--- config.mk ---
export PLATFORM = asap7
export DESIGN_NAME = frodo_inst_sequencer
export DESIGN_NICKNAME = d
export VERILOG_FILES = /design/src/rtl/frodo_inst_sequencer.sv
export SDC_FILE = /design/constraint.sdc
export NUM_CORES = 1
export LEC_CHECK = 0
export BUFFER_PORTS_ARGS = -buffer_cell BUFx2_ASAP7_75t_R
export CELL_PAD_IN_SITES_DETAIL_PLACEMENT = 0
export CELL_PAD_IN_SITES_GLOBAL_PLACEMENT = 1
export CORE_AREA = 1.5 1.5 31.4 31.6
export CORNER = TC
export CTS_CLUSTER_DIAMETER = 10
export DETAILED_ROUTE_END_ITERATION = 16
export DIE_AREA = 0 0 32.9 33.1
export PLACE_DENSITY = 0.72
export SYNTH_ARGS = -nofsm -noshare
export SYNTH_HDL_FRONTEND = slang
export SYNTH_SLANG_ARGS = --single-unit
--- constraint.sdc ---
# times in ps, capacitances in fF
create_clock -name clk -period 330 [get_ports clk]
set_input_delay 49.5 -clock clk [delete_from_list [all_inputs] [get_ports clk]]
set_output_delay 49.5 -clock clk [all_outputs]
set_load 5 [all_outputs]
--- src/rtl/frodo_inst_sequencer.sv ---
// Replays a host-loaded program into the Frodo core, one word per completion handshake.
// Issue-to-issue >= 2 cycles; a per-instruction watchdog aborts a stalled run with err.
module frodo_inst_sequencer #(
    parameter int INST_WIDTH = 27,
    parameter int DEPTH      = 16,
    parameter int TIMEOUT    = 100000
) (
    input  logic                     clk,
    input  logic                     rstn,
    input  logic                     prog_wr_en,
    input  logic [INST_WIDTH-1:0]    prog_wr_data,
    input  logic                     prog_clear,
    output logic [$clog2(DEPTH):0]   prog_count,
    output logic                     prog_full,
    input  logic                     start,
    output logic [INST_WIDTH-1:0]    inst,
    output logic                     inst_valid,
    input  logic                     core_done,
    output logic                     busy,
    output logic                     done,
    output logic                     err
);
    localparam int AW = $clog2(DEPTH);
    localparam int CW = AW + 1;
    localparam int WW = $clog2(TIMEOUT + 1);

    localparam logic [1:0] S_IDLE  = 2'd0;
    localparam logic [1:0] S_ISSUE = 2'd1;
    localparam logic [1:0] S_WAIT  = 2'd2;
    localparam logic [1:0] S_DONE  = 2'd3;

    logic [INST_WIDTH-1:0] mem_q [DEPTH];
    logic [1:0]            state_q, state_d;
    logic [AW-1:0]         rd_ptr_q, rd_ptr_d;
    logic [CW-1:0]         count_q, count_d;
    logic [WW-1:0]         wait_cnt_q, wait_cnt_d;
    logic                  err_q, err_d;
    logic [INST_WIDTH-1:0] inst_q, inst_d;
    logic                  wr_acc;
    logic                  full;

    assign full = (count_q == CW'(DEPTH));

    always_comb begin
        state_d    = state_q;
        rd_ptr_d   = rd_ptr_q;
        count_d    = count_q;
        wait_cnt_d = wait_cnt_q;
        err_d      = err_q;
        inst_d     = inst_q;
        wr_acc     = 1'b0;
        case (state_q)
            S_IDLE: begin
                if (prog_clear) begin
                    count_d = '0;
                end else if (prog_wr_en && !full) begin
                    wr_acc  = 1'b1;
                    count_d = count_q + 1'b1;
                end
                // The run sees the count after any same-cycle load or clear.
                if (start) begin
                    err_d      = 1'b0;
                    rd_ptr_d   = '0;
                    wait_cnt_d = '0;
                    state_d    = (count_d == '0) ? S_DONE : S_ISSUE;
                end
            end
            S_ISSUE: begin
                inst_d  = mem_q[rd_ptr_q];
                state_d = S_WAIT;
            end
            S_WAIT: begin
                wait_cnt_d = wait_cnt_q + 1'b1;
                if (core_done) begin
                    if ({1'b0, rd_ptr_q} == count_q - 1'b1) begin
                        state_d = S_DONE;
                    end else begin
                        rd_ptr_d   = rd_ptr_q + 1'b1;
                        wait_cnt_d = '0;
                        state_d    = S_ISSUE;
                    end
                end else if (wait_cnt_q == WW'(TIMEOUT - 1)) begin
                    err_d   = 1'b1;
                    state_d = S_DONE;
                end
            end
            default: state_d = S_IDLE;
        endcase
    end

    always_ff @(posedge clk or negedge rstn) begin
        if (!rstn) begin
            state_q    <= S_IDLE;
            rd_ptr_q   <= '0;
            count_q    <= '0;
            wait_cnt_q <= '0;
            err_q      <= 1'b0;
            inst_q     <= '0;
        end else begin
            state_q    <= state_d;
            rd_ptr_q   <= rd_ptr_d;
            count_q    <= count_d;
            wait_cnt_q <= wait_cnt_d;
            err_q      <= err_d;
            inst_q     <= inst_d;
        end
    end

    // Program storage needs no reset; prog_count alone defines what is valid.
    always_ff @(posedge clk) begin
        if (wr_acc) begin
            mem_q[count_q[AW-1:0]] <= prog_wr_data;
        end
    end

    assign prog_count = count_q;
    assign prog_full  = full;
    assign inst_valid = (state_q == S_ISSUE);
    assign inst       = (state_q == S_ISSUE) ? mem_q[rd_ptr_q] : inst_q;
    assign busy       = (state_q == S_ISSUE) || (state_q == S_WAIT);
    assign done       = (state_q == S_DONE);
    assign err        = err_q;
endmodule

* Word-level counts from Yosys, hierarchy flattened
Memory sizes are Yosys's and may differ from the RTL's.
Index checks and enable logic that the tools add are counted.
** Operators by class
- Mux-type cells :: 27
- Divide/modulo/power cells :: 0
- Shift operators :: 0
- Equal/unequal tests :: 12
- Order comparisons :: 0
- Reductions and logical operators :: 10
- Add/subtract/negate cells :: 4
- Bitwise operators :: 0
- Multiply operators :: 0
** Operator list (number)
- two-way mux 17 bit :: 3
- one-hot mux 17 bit (2 select lines) :: 1
- two-way mux 27 bit :: 1
- adder 17 x 1 -> 17 bit (second input constant) :: 1
- == test 17 bit (second input constant) :: 1
- two-way mux 5 bit :: 3
- two-way mux 4 bit :: 3
- two-way mux 2 bit :: 5
- != test 2 bit (second input constant) :: 5
- two-way mux 1 bit :: 8
- one-hot mux 4 bit (2 select lines) :: 1
- AND reduction 4 bit :: 2
- one-hot mux 2 bit (3 select lines) :: 1
- adder 5 x 1 -> 5 bit (second input constant) :: 1
- == test 4 x 5 -> 1 bit :: 1
- == test 5 bit (second input constant) :: 1
- zero test 5 bit :: 1
- subtractor 5 x 1 -> 5 bit (second input constant) :: 1
- adder 4 x 1 -> 4 bit (second input constant) :: 1
- == test 2 bit (second input constant) :: 2
- AND reduction 2 bit :: 2
- != test 3 bit (second input constant) :: 1
- == test 2 x 1 -> 1 bit (second input constant) :: 1
- zero test 2 bit :: 1
- 5 further kinds :: 5
** Word-level totals
- Input bits :: 33
- Bits in read-only memories :: 0
- Output and inout bits :: 37
- Bits in writable memories :: 432
- Bits in latches :: 0
- Register bits after elaboration :: 56
- Word-level logic and storage cells :: 60
- Memories kept :: 1
** Memories
- mem_q :: depth 16, width 27, read ports 1, clocked after memory_dff 0, write ports 1, line 32 : logic [INST_WIDTH-1:0] mem_q [DEPTH];

* Depth between registers and ports, before layout
Gate-level depths: netlist (run 1).
- Word-level depth :: 10
- Mapped depth :: 9
- Gate-level depth less buffers :: 6

* Least setup slack after synthesis (run 1)
OpenSTA, ideal clock, no wires.
- Kind :: register to output
- From :: register rd_ptr_q[0]
- To :: output inst[19]
- Cell stages (with the launch flop) :: 10
- Path slack :: -22.9 ps
- Buffers on the path :: 3
- Required time :: 280.5 ps
- Arrival :: 303.4 ps
- Cell sequence :: DFFASRHQNx1 > BUFx2 > BUFx3 > BUFx2 > NAND2x1 > OA211x2 > OR3x1 > OA211x2 > OR3x1 > OA21x2
** On the way
- Word-level cells in the longest chain between the ends :: 2
** Ends and longest elaborated chain
- start, declared :: line 34 : logic [AW-1:0] rd_ptr_q, rd_ptr_d;
- start signal, assigned :: line 101 : rd_ptr_q <= rd_ptr_d;
- memory (16 x 27 bit)
- two-way mux 27 bit
- end, declared :: line 16 : output logic [INST_WIDTH-1:0] inst,
Every way passes these cells.

* Final worst setup path (run 1)
- From :: register rd_ptr_q[0]
- To :: output inst[10]
The elaborated chain is that of the path after synthesis.

==> flow_summary.json, run 1 <==
{
  "synth_sequential_area_ratio_pct": 43.8,
  "yosys_warnings": 1,
  "grt_pass1_wl_um": 12100,
  "maxClockFrequency_mhz": 2010,
  "timing.setup.tns_ps": -8193,
  "synth_fa_ha_area_share_pct": 0,
  "mostFrequentLayoutCell": "DFFHQNx1_ASAP7_75t_R",
  "synth_comb_area_leader": "compound AO/OA/AOI/OAI gates",
  "vdd_drop_max_mv": 7.14,
  "final_net_count": 2920,
  "design.core.area_um2": 895,
  "grt_usage_pct": 8.70,
  "place.gp.congestion": 0.566,
  "cts-root-to-sink-buffers": 3,
  "post-layout-total-power_mw": 7.75,
  "cp_data_required_time_ps": 281,
  "die-area_um2": 1090,
  "final-hold-violation-count": 0,
  "worst_min_delay_path_class": "in -> async",
  "avgViaCountPerCell": 7.73,
  "drive_gt1_share_pct": 35.5,
  "complex_gate_fraction_of_the_synthesized_area_pct": 23.5,
  "critPathMostFrequentCell": "BUFx12f_ASAP7_75t_R",
  "yosys_most_used_dff": "DFFHQNx1_ASAP7_75t_R",
  "outcome": "complete, but fails checks",
  "timing.critical_path.arrival_ps": 447,
  "cts_h_tree_depth": 1,
  "synthCells": 2646,
  "grt_setup_unrepaired": "yes",
  "wl_m2_um": 3550,
  "final_design_area_no_fill_um2": 399,
  "initial_core_util_pct": 37.5,
  "vias": 24600,
  "n_antenna_cell": 0,
  "power_per_cell_area_nw_per_um2": 19500,
  "first_global_vias": 20900,
  "maximum_number_of_pins_on_one_net_before_global_route_repair": 36,
  "timing_worst_setup_path_type": "reg -> out",
  "clkSlewWorstSetupHoldPaths_ps": 18,
  "fin_util_pct": 44.5,
  "drc_errors": 0,
  "drtAntennaViolNets": 0,
  "critical_path_peak_fanout": 10,
  "tritoncts_clock_tree": "built",
  "path_cells": "BUFx6f > BUFx12f > BUFx12f > BUFx12f > NAND2x2 > OA211x2 > OR3x1 > AND3x1 > OR3x1 > OA21x2 > BUFx6f",
  "root_cell_of_the_clock_tree": "BUFx8_ASAP7_75t_R",
  "timing.max_slew.rel_slack_pct": 53.2,
  "placedInstanceArea_um2": 354,
  "cts_num_sinks": 488,
  "synthArstFlopShare_pct": 11.5,
  "synth_cell_types": 38,
  "initialDrtViolationCount": 637,
  "io_buffers": 69,
  "grt_overflow": 0,
  "timing.final.max_slew_violations": 0,
  "critPathTopFamily": "buffers and inverters",
  "m4RoutedLength_um": 908,
  "place_worst_setup_slack_ps": -63.2,
  "power.static_leakage_nw": 413,
  "post-route-worst-setup-slack_ps": -167,
  "synthSimpleGateAreaFrac_pct": 23.1,
  "min_period_ps": 497,
  "synth_seq_cells": 488,
  "worst_clock_skew_ps": 10.5,
  "detail_route.wl_per_cell_um": 2.83,
  "cp_slowest_cell": "DFFASRHQNx1_ASAP7_75t_R",
  "number_of_endpoints_failing_setup_at_the_final_stage": 330,
  "mostFrequentLayoutCells": "DFFHQNx1_ASAP7_75t_R, NAND2x1_ASAP7_75t_R, AO21x1_ASAP7_75t_R, INVx1_ASAP7_75t_R, OA21x2_ASAP7_75t_R",
  "m3_length_um": 4400,
  "first_pass_iters": 4,
  "std_cell_rows": 111,
  "drt_wl_total_um": 9030,
  "post_synth.cell_area_avg_um2": 0.127,
  "cts_buffer_count": 29,
  "start_kind": "flip-flop",
  "floorplan.die.height_um": 33.1,
  "io_pins": 70,
  "route.top_layer_used": "M5",
  "synth_xor_area_share_pct": 0.668,
  "endpoint_class_of_the_critical_path": "output pin",
  "violations": "setup timing",
  "final.period_utilization_pct": 151,
  "synth.cell_area_um2": 336,
  "clock_latency_on_the_worst_skew_pair_ps": 103,
  "tightestPinTransition_ps": 150,
  "drv.max_cap_violation_count": 0,
  "dp_hpwl_um": 5050,
  "syn_to_final_growth_pct": 18.6,
  "die_width_um": 32.9,
  "critical_path_buf_inv_count": 5,
  "critPathMaxStageDelay_ps": 71
}
==> synthesized netlist by cell type (all sizes together) (2+ instances only) <==
cell,instances,area (um2)
AO31,3,0.700
AND4,8,0.831
BUF,227,18.3
AND3,53,4.64
OR3,131,11.5
XNOR2,11,1.76
OR4,9,0.919
OAI22,2,0.292
OA21,248,25.3
OR2,3,0.262
AOI211,3,0.525
AND2,12,1.11
XOR2,3,0.481
INV,265,11.6
OAI21,10,1.17
NAND2,413,36.1
OA211,217,25.3
AND5,3,0.350
DFFHQN,432,126
DFFASRHQN,56,21.2
OR5,5,0.583
AO21,279,24.4
NOR2,243,21.3
AOI21,3,0.350
==> metal layers <==
layer	up-vias	global-route usage, %
M1	9140	-
M2	13900	21.4
M3	1510	17.8
M4	118	1.81
M5	0	1.16
M6	0	0
M7	-	0
==> what timing repair did <==
item	in CTS	in global routing
cloned	18	35
setup endpoints to repair	56	328
setup buffers	14	42
resized for setup	189	236
hold endpoints to repair	466	0
hold buffers	34	0
pin swaps	21	22
==> flip-flops by register name (all words and copies together) (netlist names) <==
register,cells
rd_ptr_q,4
wait_cnt_q,17
inst_q,27
state_q,2
mem_q,432
prog_count,5
err,1
==> final timing paths <==
| path | startpoint | to | slack [ps] | cells past startpoint |
|---|---|---|---|---|
| min in group clk | prog_wr_data[7] | mem_q[11][7] | 7 | 3 |
| worst min register to register | mem_q[1][3] | mem_q[1][3] | 66 | 2 |
| worst min-delay path | rstn | inst_q[21] | 4 | 4 |
| max in group asynchronous | rstn | inst_q[3] | 258 | 4 |
| worst max-delay path | rd_ptr_q[0] | inst[10] | -167 | 11 |
| worst max register to register | state_q[1] | mem_q[8][26] | -36 | 9 |
==> cells by family after synthesis <==
| logic type | after synthesis |
|---|---|
| and+or+nand+nor | 881 |
| AOI/OAI and AO/OA | 770 |
| buffers and inverters | 492 |
| DFF | 488 |
| xor gates and xnor gates | 14 |
| other | 1 |
==> report_power, final <==
group	internal, mW	switching (mW)
logic	2.06	1.66
clock network	0.728	0.658
registers	2.38	0.271
==> through the flow <==
| step | cells | hold slack, ps |
|---|---|---|
| after floorplan | 2701 | 28.3 |
| after global placement | 2993 | 65.2 |
| after detailed placement | 2993 | 65.1 |
| after CTS | 3113 | 1.79 |
| after global routing | 3188 | 2.33 |
| final | 3188 | 4.05 |
==> worst min-delay path, cell delays in order <==
cell and delay, ps:
BUFx2_ASAP7_75t_R 13, BUFx2_ASAP7_75t_R 15, BUFx2_ASAP7_75t_R 23, BUFx6f_ASAP7_75t_R 35
==> final cells by class <==
cell class / count / area (um2)
flip-flops and latches: 488 / 147
fillers: 4283 / 496
repair buffers: 380 / 51.6
multi-input cells: 1667 / 165
tie cells: 56 / 2.45
clock buffers: 44 / 11.2
clock inverters: 10 / 1.76
well taps: 278 / 8.11
inverters: 265 / 11.8
(Power assumes the default switching activity.)
==> run 2, diff against run 1 <==
--- a/config.mk
+++ b/config.mk
@@ -14,6 +14,7 @@
 export DETAILED_ROUTE_END_ITERATION = 16
 export DIE_AREA = 0 0 32.9 33.1
 export PLACE_DENSITY = 0.72
+export SKIP_CTS_REPAIR_TIMING = 1
 export SYNTH_ARGS = -nofsm -noshare
 export SYNTH_HDL_FRONTEND = slang
 export SYNTH_SLANG_ARGS = --single-unit
==> run 2 against run 1 <==
  * The flow finishes with violations (hold timing, setup timing)
  * Count of clock-buffer cells in the layout did not move
  * Hold slack got worse by 5.5 ps
  * Design area fell by 0.23%
  * First-iteration DRC count rose by 14%
  * Sequential power barely moved
  * Total power fell by 0.38%
  * Non-clock buffer count did not move
  * Critical path depth fell by 1
  * Critical path type unchanged
==> flow_summary.json, run 2 (synthesis results as in run 1) <==
{
  "outcome": "complete, but fails checks",
  "violations": "hold timing, setup timing",
  "worst_r2r_path_depth": 9,
  "crit-reg2reg-launch": "state_q[1]",
  "drt_wl_total_um": 8930,
  "dp_hpwl_um": 5050,
  "clock_latency_on_the_worst_skew_pair_ps": 103,
  "tritoncts_clock_tree": "built",
  "grt_usage_pct": 8.32,
  "tightestPinTransition_ps": 147,
  "grt_overflow": 0,
  "drc_errors": 0,
  "die-area_um2": 1090,
  "timing_worst_setup_path_type": "reg -> out",
  "final.period_utilization_pct": 152,
  "n_antenna_cell": 0,
  "power.static_leakage_nw": 411,
  "timing.final.max_slew_violations": 0,
  "initial_core_util_pct": 37.5,
  "initialDrtViolationCount": 723,
  "number_of_endpoints_failing_setup_at_the_final_stage": 349,
  "setup.worst_path.start": "rd_ptr_q[0]",
  "largest_register_ff_count": 432,
  "detail_route.wl_per_cell_um": 2.80,
  "maxClockFrequency_mhz": 1990,
  "critical_path_peak_fanout": 39,
  "worst_clock_skew_ps": 10.9,
  "hold-worst-slack_ps": -1.45,
  "cts_h_tree_depth": 1,
  "std_cell_rows": 111,
  "final_net_count": 2920,
  "root_cell_of_the_clock_tree": "BUFx8_ASAP7_75t_R",
  "cts_num_sinks": 488,
  "power_per_cell_area_nw_per_um2": 19400,
  "avgViaCountPerCell": 7.73,
  "first_global_vias": 20500,
  "min_period_ps": 502,
  "vdd_drop_max_mv": 6.71,
  "grt_setup_unrepaired": "yes",
  "syn_to_final_growth_pct": 18.4,
  "timing.critical_path.arrival_ps": 453,
  "first_pass_iters": 4,
  "area.sequential_um2": 147,
  "mostFrequentLayoutCells": "DFFHQNx1_ASAP7_75t_R, NAND2x1_ASAP7_75t_R, AO21x1_ASAP7_75t_R, INVx1_ASAP7_75t_R, OA21x2_ASAP7_75t_R",
  "timing.max_slew.rel_slack_pct": 53.9,
  "post-route-worst-setup-slack_ps": -172,
  "timing.setup.tns_ps": -8956,
  "maximum_number_of_pins_on_one_net_before_global_route_repair": 42,
  "multi_input_area_um2": 164,
  "floorplan.die.height_um": 33.1,
  "cts-root-to-sink-buffers": 3,
  "mostFrequentLayoutCell": "DFFHQNx1_ASAP7_75t_R",
  "cts_buffer_count": 29,
  "design.core.area_um2": 895,
  "drive_gt1_share_pct": 35.4,
  "post-layout-total-power_mw": 7.73,
  "clkSlewWorstSetupHoldPaths_ps": 25,
  "vias": 24700,
  "die_width_um": 32.9,
  "endpoint_class_of_the_critical_path": "output pin",
  "cp_data_required_time_ps": 281,
  "start_kind": "flip-flop",
  "drv.max_cap_violation_count": 0,
  "drtAntennaViolNets": 0,
  "io_pins": 70,
  "fillerInstances": 4253,
  "worst_min_delay_path_class": "in -> async",
  "place_worst_setup_slack_ps": -63.2,
  "place.gp.congestion": 0.566,
  "final-hold-violation-count": 1,
  "grt_pass1_wl_um": 11600,
  "io_buffers": 69
}
[run 2: cell types whose count changed in the layout (fill, tap and decap cells not counted), moves of 17 or more]
cell | previous run | this run
BUFx6f_ASAP7_75t_R | 113 | 95
NOR2x2_ASAP7_75t_R | 34 | 15
NOR2x1_ASAP7_75t_R | 209 | 228
BUFx3_ASAP7_75t_R | 99 | 118
NAND2x2_ASAP7_75t_R | 40 | 57
NAND2x1_ASAP7_75t_R | 373 | 356
[run 2: through the flow]
stage                     instance area (um2)  utilization [%]  cells  hold slack [ps]
after CTS                                 367             41.0   3047            -31.7
after global placement                    354             39.5   2993             65.2
after detailed placement                  354             39.5   2993             65.1
final                                     398             44.4   3188            -1.45
after global routing                      398             44.4   3188             2.52
after floorplan                           340                -   2701             28.3
[run 2: critical path, stage by stage (launching register included)]
cell                     delay, ps
DFFASRHQNx1_ASAP7_75t_R         65
BUFx6f_ASAP7_75t_R              30
BUFx16f_ASAP7_75t_R             30
BUFx12f_ASAP7_75t_R             29
NAND2x1_ASAP7_75t_R              8
OA211x2_ASAP7_75t_R             36
OR3x1_ASAP7_75t_R               31
AND3x1_ASAP7_75t_R              19
OR3x1_ASAP7_75t_R               30
OA21x2_ASAP7_75t_R              21
BUFx3_ASAP7_75t_R               25
[run 2: report_power, final]
group / leakage, nW / total, mW / internal, mW / switching (mW)
clock network: 18.7 / 1.39 / 0.728 / 0.661
registers: 103 / 2.66 / 2.38 / 0.281
logic: 288 / 3.68 / 2.04 / 1.64
total: 411 / 7.73 / 5.14 / 2.58
[run 2: metal layers]
layer	GRT usage, %	vias up	wire [um]
M6	0	0	0
M5	1.46	0	159
M3	16.8	1512	4350
M7	0	-	0
M1	-	9141	-
M4	1.68	120	869
M2	20.4	13900	3550
[run 2: cell type report]
class	instances	share of cell area, %
clock buffer	44	2.82
clock inverter	10	0.444
inverter	265	2.95
multi-input combinational	1667	41.3
sequential	488	37.0
tap	278	2.04
tie	56	0.616
timing repair buffer	380	12.8
[run 2: final timing paths]
kind / end / slack (ps)
setup / recovery: inst[20] / -172
hold / removal: rd_ptr_q[2] / -1
setup reg to reg: mem_q[12][4] / -37
hold reg to reg: mem_q[3][23] / 65
max in group asynchronous: inst_q[3] / 260
min in group clk: mem_q[11][7] / 7
==> run 3, diff against run 2 <==
--- a/config.mk
+++ b/config.mk
@@ -5,14 +5,15 @@
 export SDC_FILE = /design/constraint.sdc
 export NUM_CORES = 1
 export LEC_CHECK = 0
+export ABC_AREA = 1
 export BUFFER_PORTS_ARGS = -buffer_cell BUFx2_ASAP7_75t_R
 export CELL_PAD_IN_SITES_DETAIL_PLACEMENT = 0
 export CELL_PAD_IN_SITES_GLOBAL_PLACEMENT = 1
-export CORE_AREA = 1.5 1.5 31.4 31.6
+export CORE_AREA = 1.5 1.5 31 31.2
 export CORNER = TC
 export CTS_CLUSTER_DIAMETER = 10
 export DETAILED_ROUTE_END_ITERATION = 16
-export DIE_AREA = 0 0 32.9 33.1
+export DIE_AREA = 0 0 32.5 32.7
 export PLACE_DENSITY = 0.72
 export SKIP_CTS_REPAIR_TIMING = 1
 export SYNTH_ARGS = -nofsm -noshare
==> run 3 against run 2 <==
  * Core utilization shrank 1.3 points
  * Design area shrank 5.8%
  * Combinational power shrank 20%
  * Clock skew grew 1.4 ps
  * The run ends with setup timing unresolved
  * Critical path type unchanged
==> flow_summary.json, run 3 <==
{
  "outcome": "complete, but fails checks",
  "violations": "setup timing",
  "vias": 23300,
  "detail_route.wl_per_cell_um": 2.91,
  "synth_cell_types": 35,
  "timing.max_slew.rel_slack_pct": 59.0,
  "n_antenna_cell": 0,
  "post_synth.cell_area_avg_um2": 0.131,
  "fillerInstances": 4050,
  "die-area_um2": 1060,
  "design.core.area_um2": 868,
  "cts_num_sinks": 488,
  "timing_worst_setup_path_type": "reg -> out",
  "grt_overflow": 0,
  "std_cell_rows": 109,
  "timing.critical_path.arrival_ps": 416,
  "first_global_vias": 19800,
  "worst_clock_skew_ps": 12.3,
  "place.gp.congestion": 0.588,
  "cts_h_tree_depth": 1,
  "synth.area.top_cells": "DFFHQNx1_ASAP7_75t_R, AO21x1_ASAP7_75t_R, NOR2x1_ASAP7_75t_R, DFFASRHQNx1_ASAP7_75t_R, BUFx2_ASAP7_75t_R",
  "place_worst_setup_slack_ps": -22.0,
  "avgViaCountPerCell": 7.79,
  "worst_min_delay_path_class": "in -> async",
  "final_net_count": 2725,
  "min_period_ps": 465,
  "critical_path_peak_fanout": 21,
  "drc_errors": 0,
  "synth_xor_area_share_pct": 0.344,
  "maxClockFrequency_mhz": 2150,
  "yosys.area.top_type_share_pct": 38.6,
  "endpoint_class_of_the_critical_path": "output pin",
  "complex_gate_fraction_of_the_synthesized_area_pct": 27.0,
  "fin_util_pct": 43.2,
  "power.static_leakage_nw": 371,
  "synth.cell_area_um2": 327,
  "largest_register_ff_count": 432,
  "global_route_hottest_layer": "M2",
  "yosys_warnings": 1,
  "final-hold-violation-count": 0,
  "number_of_endpoints_failing_setup_at_the_final_stage": 189,
  "most_used_standard_cells_in_the_synthesized_netlist": "AO21x1_ASAP7_75t_R, NOR2x1_ASAP7_75t_R, DFFHQNx1_ASAP7_75t_R, INVx1_ASAP7_75t_R, BUFx2_ASAP7_75t_R",
  "biggest_area_consumer_among_synthesized_cells": "DFFHQNx1_ASAP7_75t_R",
  "grt_use_m4_pct": 2.15,
  "synthArstFlopShare_pct": 11.5,
  "drv.max_cap_violation_count": 0,
  "m2_usage_pct": 21.4,
  "dp.cells": 2837,
  "tritoncts_clock_tree": "built",
  "yosys_most_used_dff": "DFFHQNx1_ASAP7_75t_R",
  "drt_wl_total_um": 8690,
  "io_pins": 70,
  "final_design_area_no_fill_um2": 375,
  "io_buffers": 69,
  "clock_latency_on_the_worst_skew_pair_ps": 105,
  "drive_gt1_share_pct": 22.2,
  "synth_fa_ha_area_share_pct": 0,
  "globalRoutem3Util_pct": 16.9,
  "mostFrequentLayoutCells": "AO21x1_ASAP7_75t_R, NOR2x1_ASAP7_75t_R, DFFHQNx1_ASAP7_75t_R, INVx1_ASAP7_75t_R, BUFx6f_ASAP7_75t_R",
  "tightestPinTransition_ps": 131,
  "floorplan.die.height_um": 32.7,
  "final_cell_count_no_fill": 2989,
  "synthMostInstantiatedCell": "AO21x1_ASAP7_75t_R",
  "timing.final.max_slew_violations": 0,
  "drtAntennaViolNets": 0,
  "grt_pass1_wl_um": 11600,
  "start_kind": "flip-flop",
  "synth_comb_area_leader": "compound AO/OA/AOI/OAI gates",
  "grt_setup_unrepaired": "yes",
  "initialDrtViolationCount": 415,
  "cts_buffer_count": 30,
  "cp_data_required_time_ps": 281,
  "synthSimpleGateAreaFrac_pct": 19.6,
  "die_width_um": 32.5,
  "cts-root-to-sink-buffers": 3,
  "post-route-worst-setup-slack_ps": -135,
  "initial_core_util_pct": 37.6,
  "maximum_number_of_pins_on_one_net_before_global_route_repair": 37,
  "final.period_utilization_pct": 141,
  "post-layout-total-power_mw": 6.95,
  "vdd_drop_max_mv": 6.75,
  "synthCells": 2493,
  "synth_seq_cells": 488,
  "root_cell_of_the_clock_tree": "BUFx8_ASAP7_75t_R",
  "synth_sequential_area_ratio_pct": 45.1,
  "mostFrequentLayoutCell": "AO21x1_ASAP7_75t_R",
  "clkSlewWorstSetupHoldPaths_ps": 18,
  "power_per_cell_area_nw_per_um2": 18600,
  "dp_hpwl_um": 5350,
  "placedInstanceArea_um2": 343,
  "grt_usage_pct": 8.60,
  "first_pass_iters": 3,
  "syn_to_final_growth_pct": 14.7
}
-- run 3: cell types whose count changed after synthesis, moves of 61 or more --
cell,before,now
AO21x1_ASAP7_75t_R,279,678
INVx1_ASAP7_75t_R,264,172
NAND2x1_ASAP7_75t_R,413,55
NOR2x1_ASAP7_75t_R,243,478
OA211x2_ASAP7_75t_R,217,17
OA21x2_ASAP7_75t_R,248,89
OR3x1_ASAP7_75t_R,131,70
-- run 3: cell families after synthesis --
logic type / Yosys count
AO/OA/AOI/OAI: 913
XOR/XNOR: 7
buffers and inverters: 379
flip-flops: 488
other: 1
AND/OR/NAND/NOR: 705
-- run 3: per-stage QoR --
stage	hold WS, ps	setup TNS [ps]
floorplan	28.3	-2511
global placement	57.1	-487
detailed placement	55.9	-546
CTS	-33.7	-3929
global route	-0.987	-7546
finish	1.01	-4512
-- run 3: power breakdown --
group          internal, mW  switching, mW  leakage [nW]
Combinational          1.48           1.48           248
Sequential             2.33          0.226           103
Clock                 0.743          0.694          19.8
-- run 3: area by class of cell --
class,count,area (um2),share of cell area [%]
multi-input combinational,1625,156,41.6
sequential,488,147,39.3
timing repair buffer,316,38.9,10.4
clock buffer,40,11.1,2.96
inverter,175,7.98,2.13
tap,273,7.96,2.12
clock inverter,16,3.09,0.825
tie,56,2.45,0.654
-- run 3: final timing paths --
path	start	to	slack [ps]	cells past startpoint
setup / recovery	rd_ptr_q[1]	inst[5]	-135	8
hold / removal	rstn	err	1	4
setup reg to reg	prog_count[2]	mem_q[3][13]	-27	11
hold reg to reg	inst_q[0]	inst_q[0]	57	1
max in group asynchronous	rstn	inst_q[5]	269	4
min in group clk	prog_wr_data[16]	mem_q[5][16]	4	3
-- run 3: worst max-delay path, cell delays in order (launching register included) --
cell and delay [ps]:
DFFASRHQNx1_ASAP7_75t_R 75, INVx3_ASAP7_75t_R 21, NAND2x2_ASAP7_75t_R 35, BUFx6f_ASAP7_75t_R 33, OA21x2_ASAP7_75t_R 31, OA21x2_ASAP7_75t_R 22, AOI221x1_ASAP7_75t_R 16, OA21x2_ASAP7_75t_R 33
BUFx2_ASAP7_75t_R 30
-- run 3: routing by layer --
layer / wire [um] / up-vias
M5: 157 / 0
M1: - / 8628
M7: 0 / -
M3: 4080 / 1419
M6: 0 / 0
M2: 3550 / 13100
M4: 901 / 120
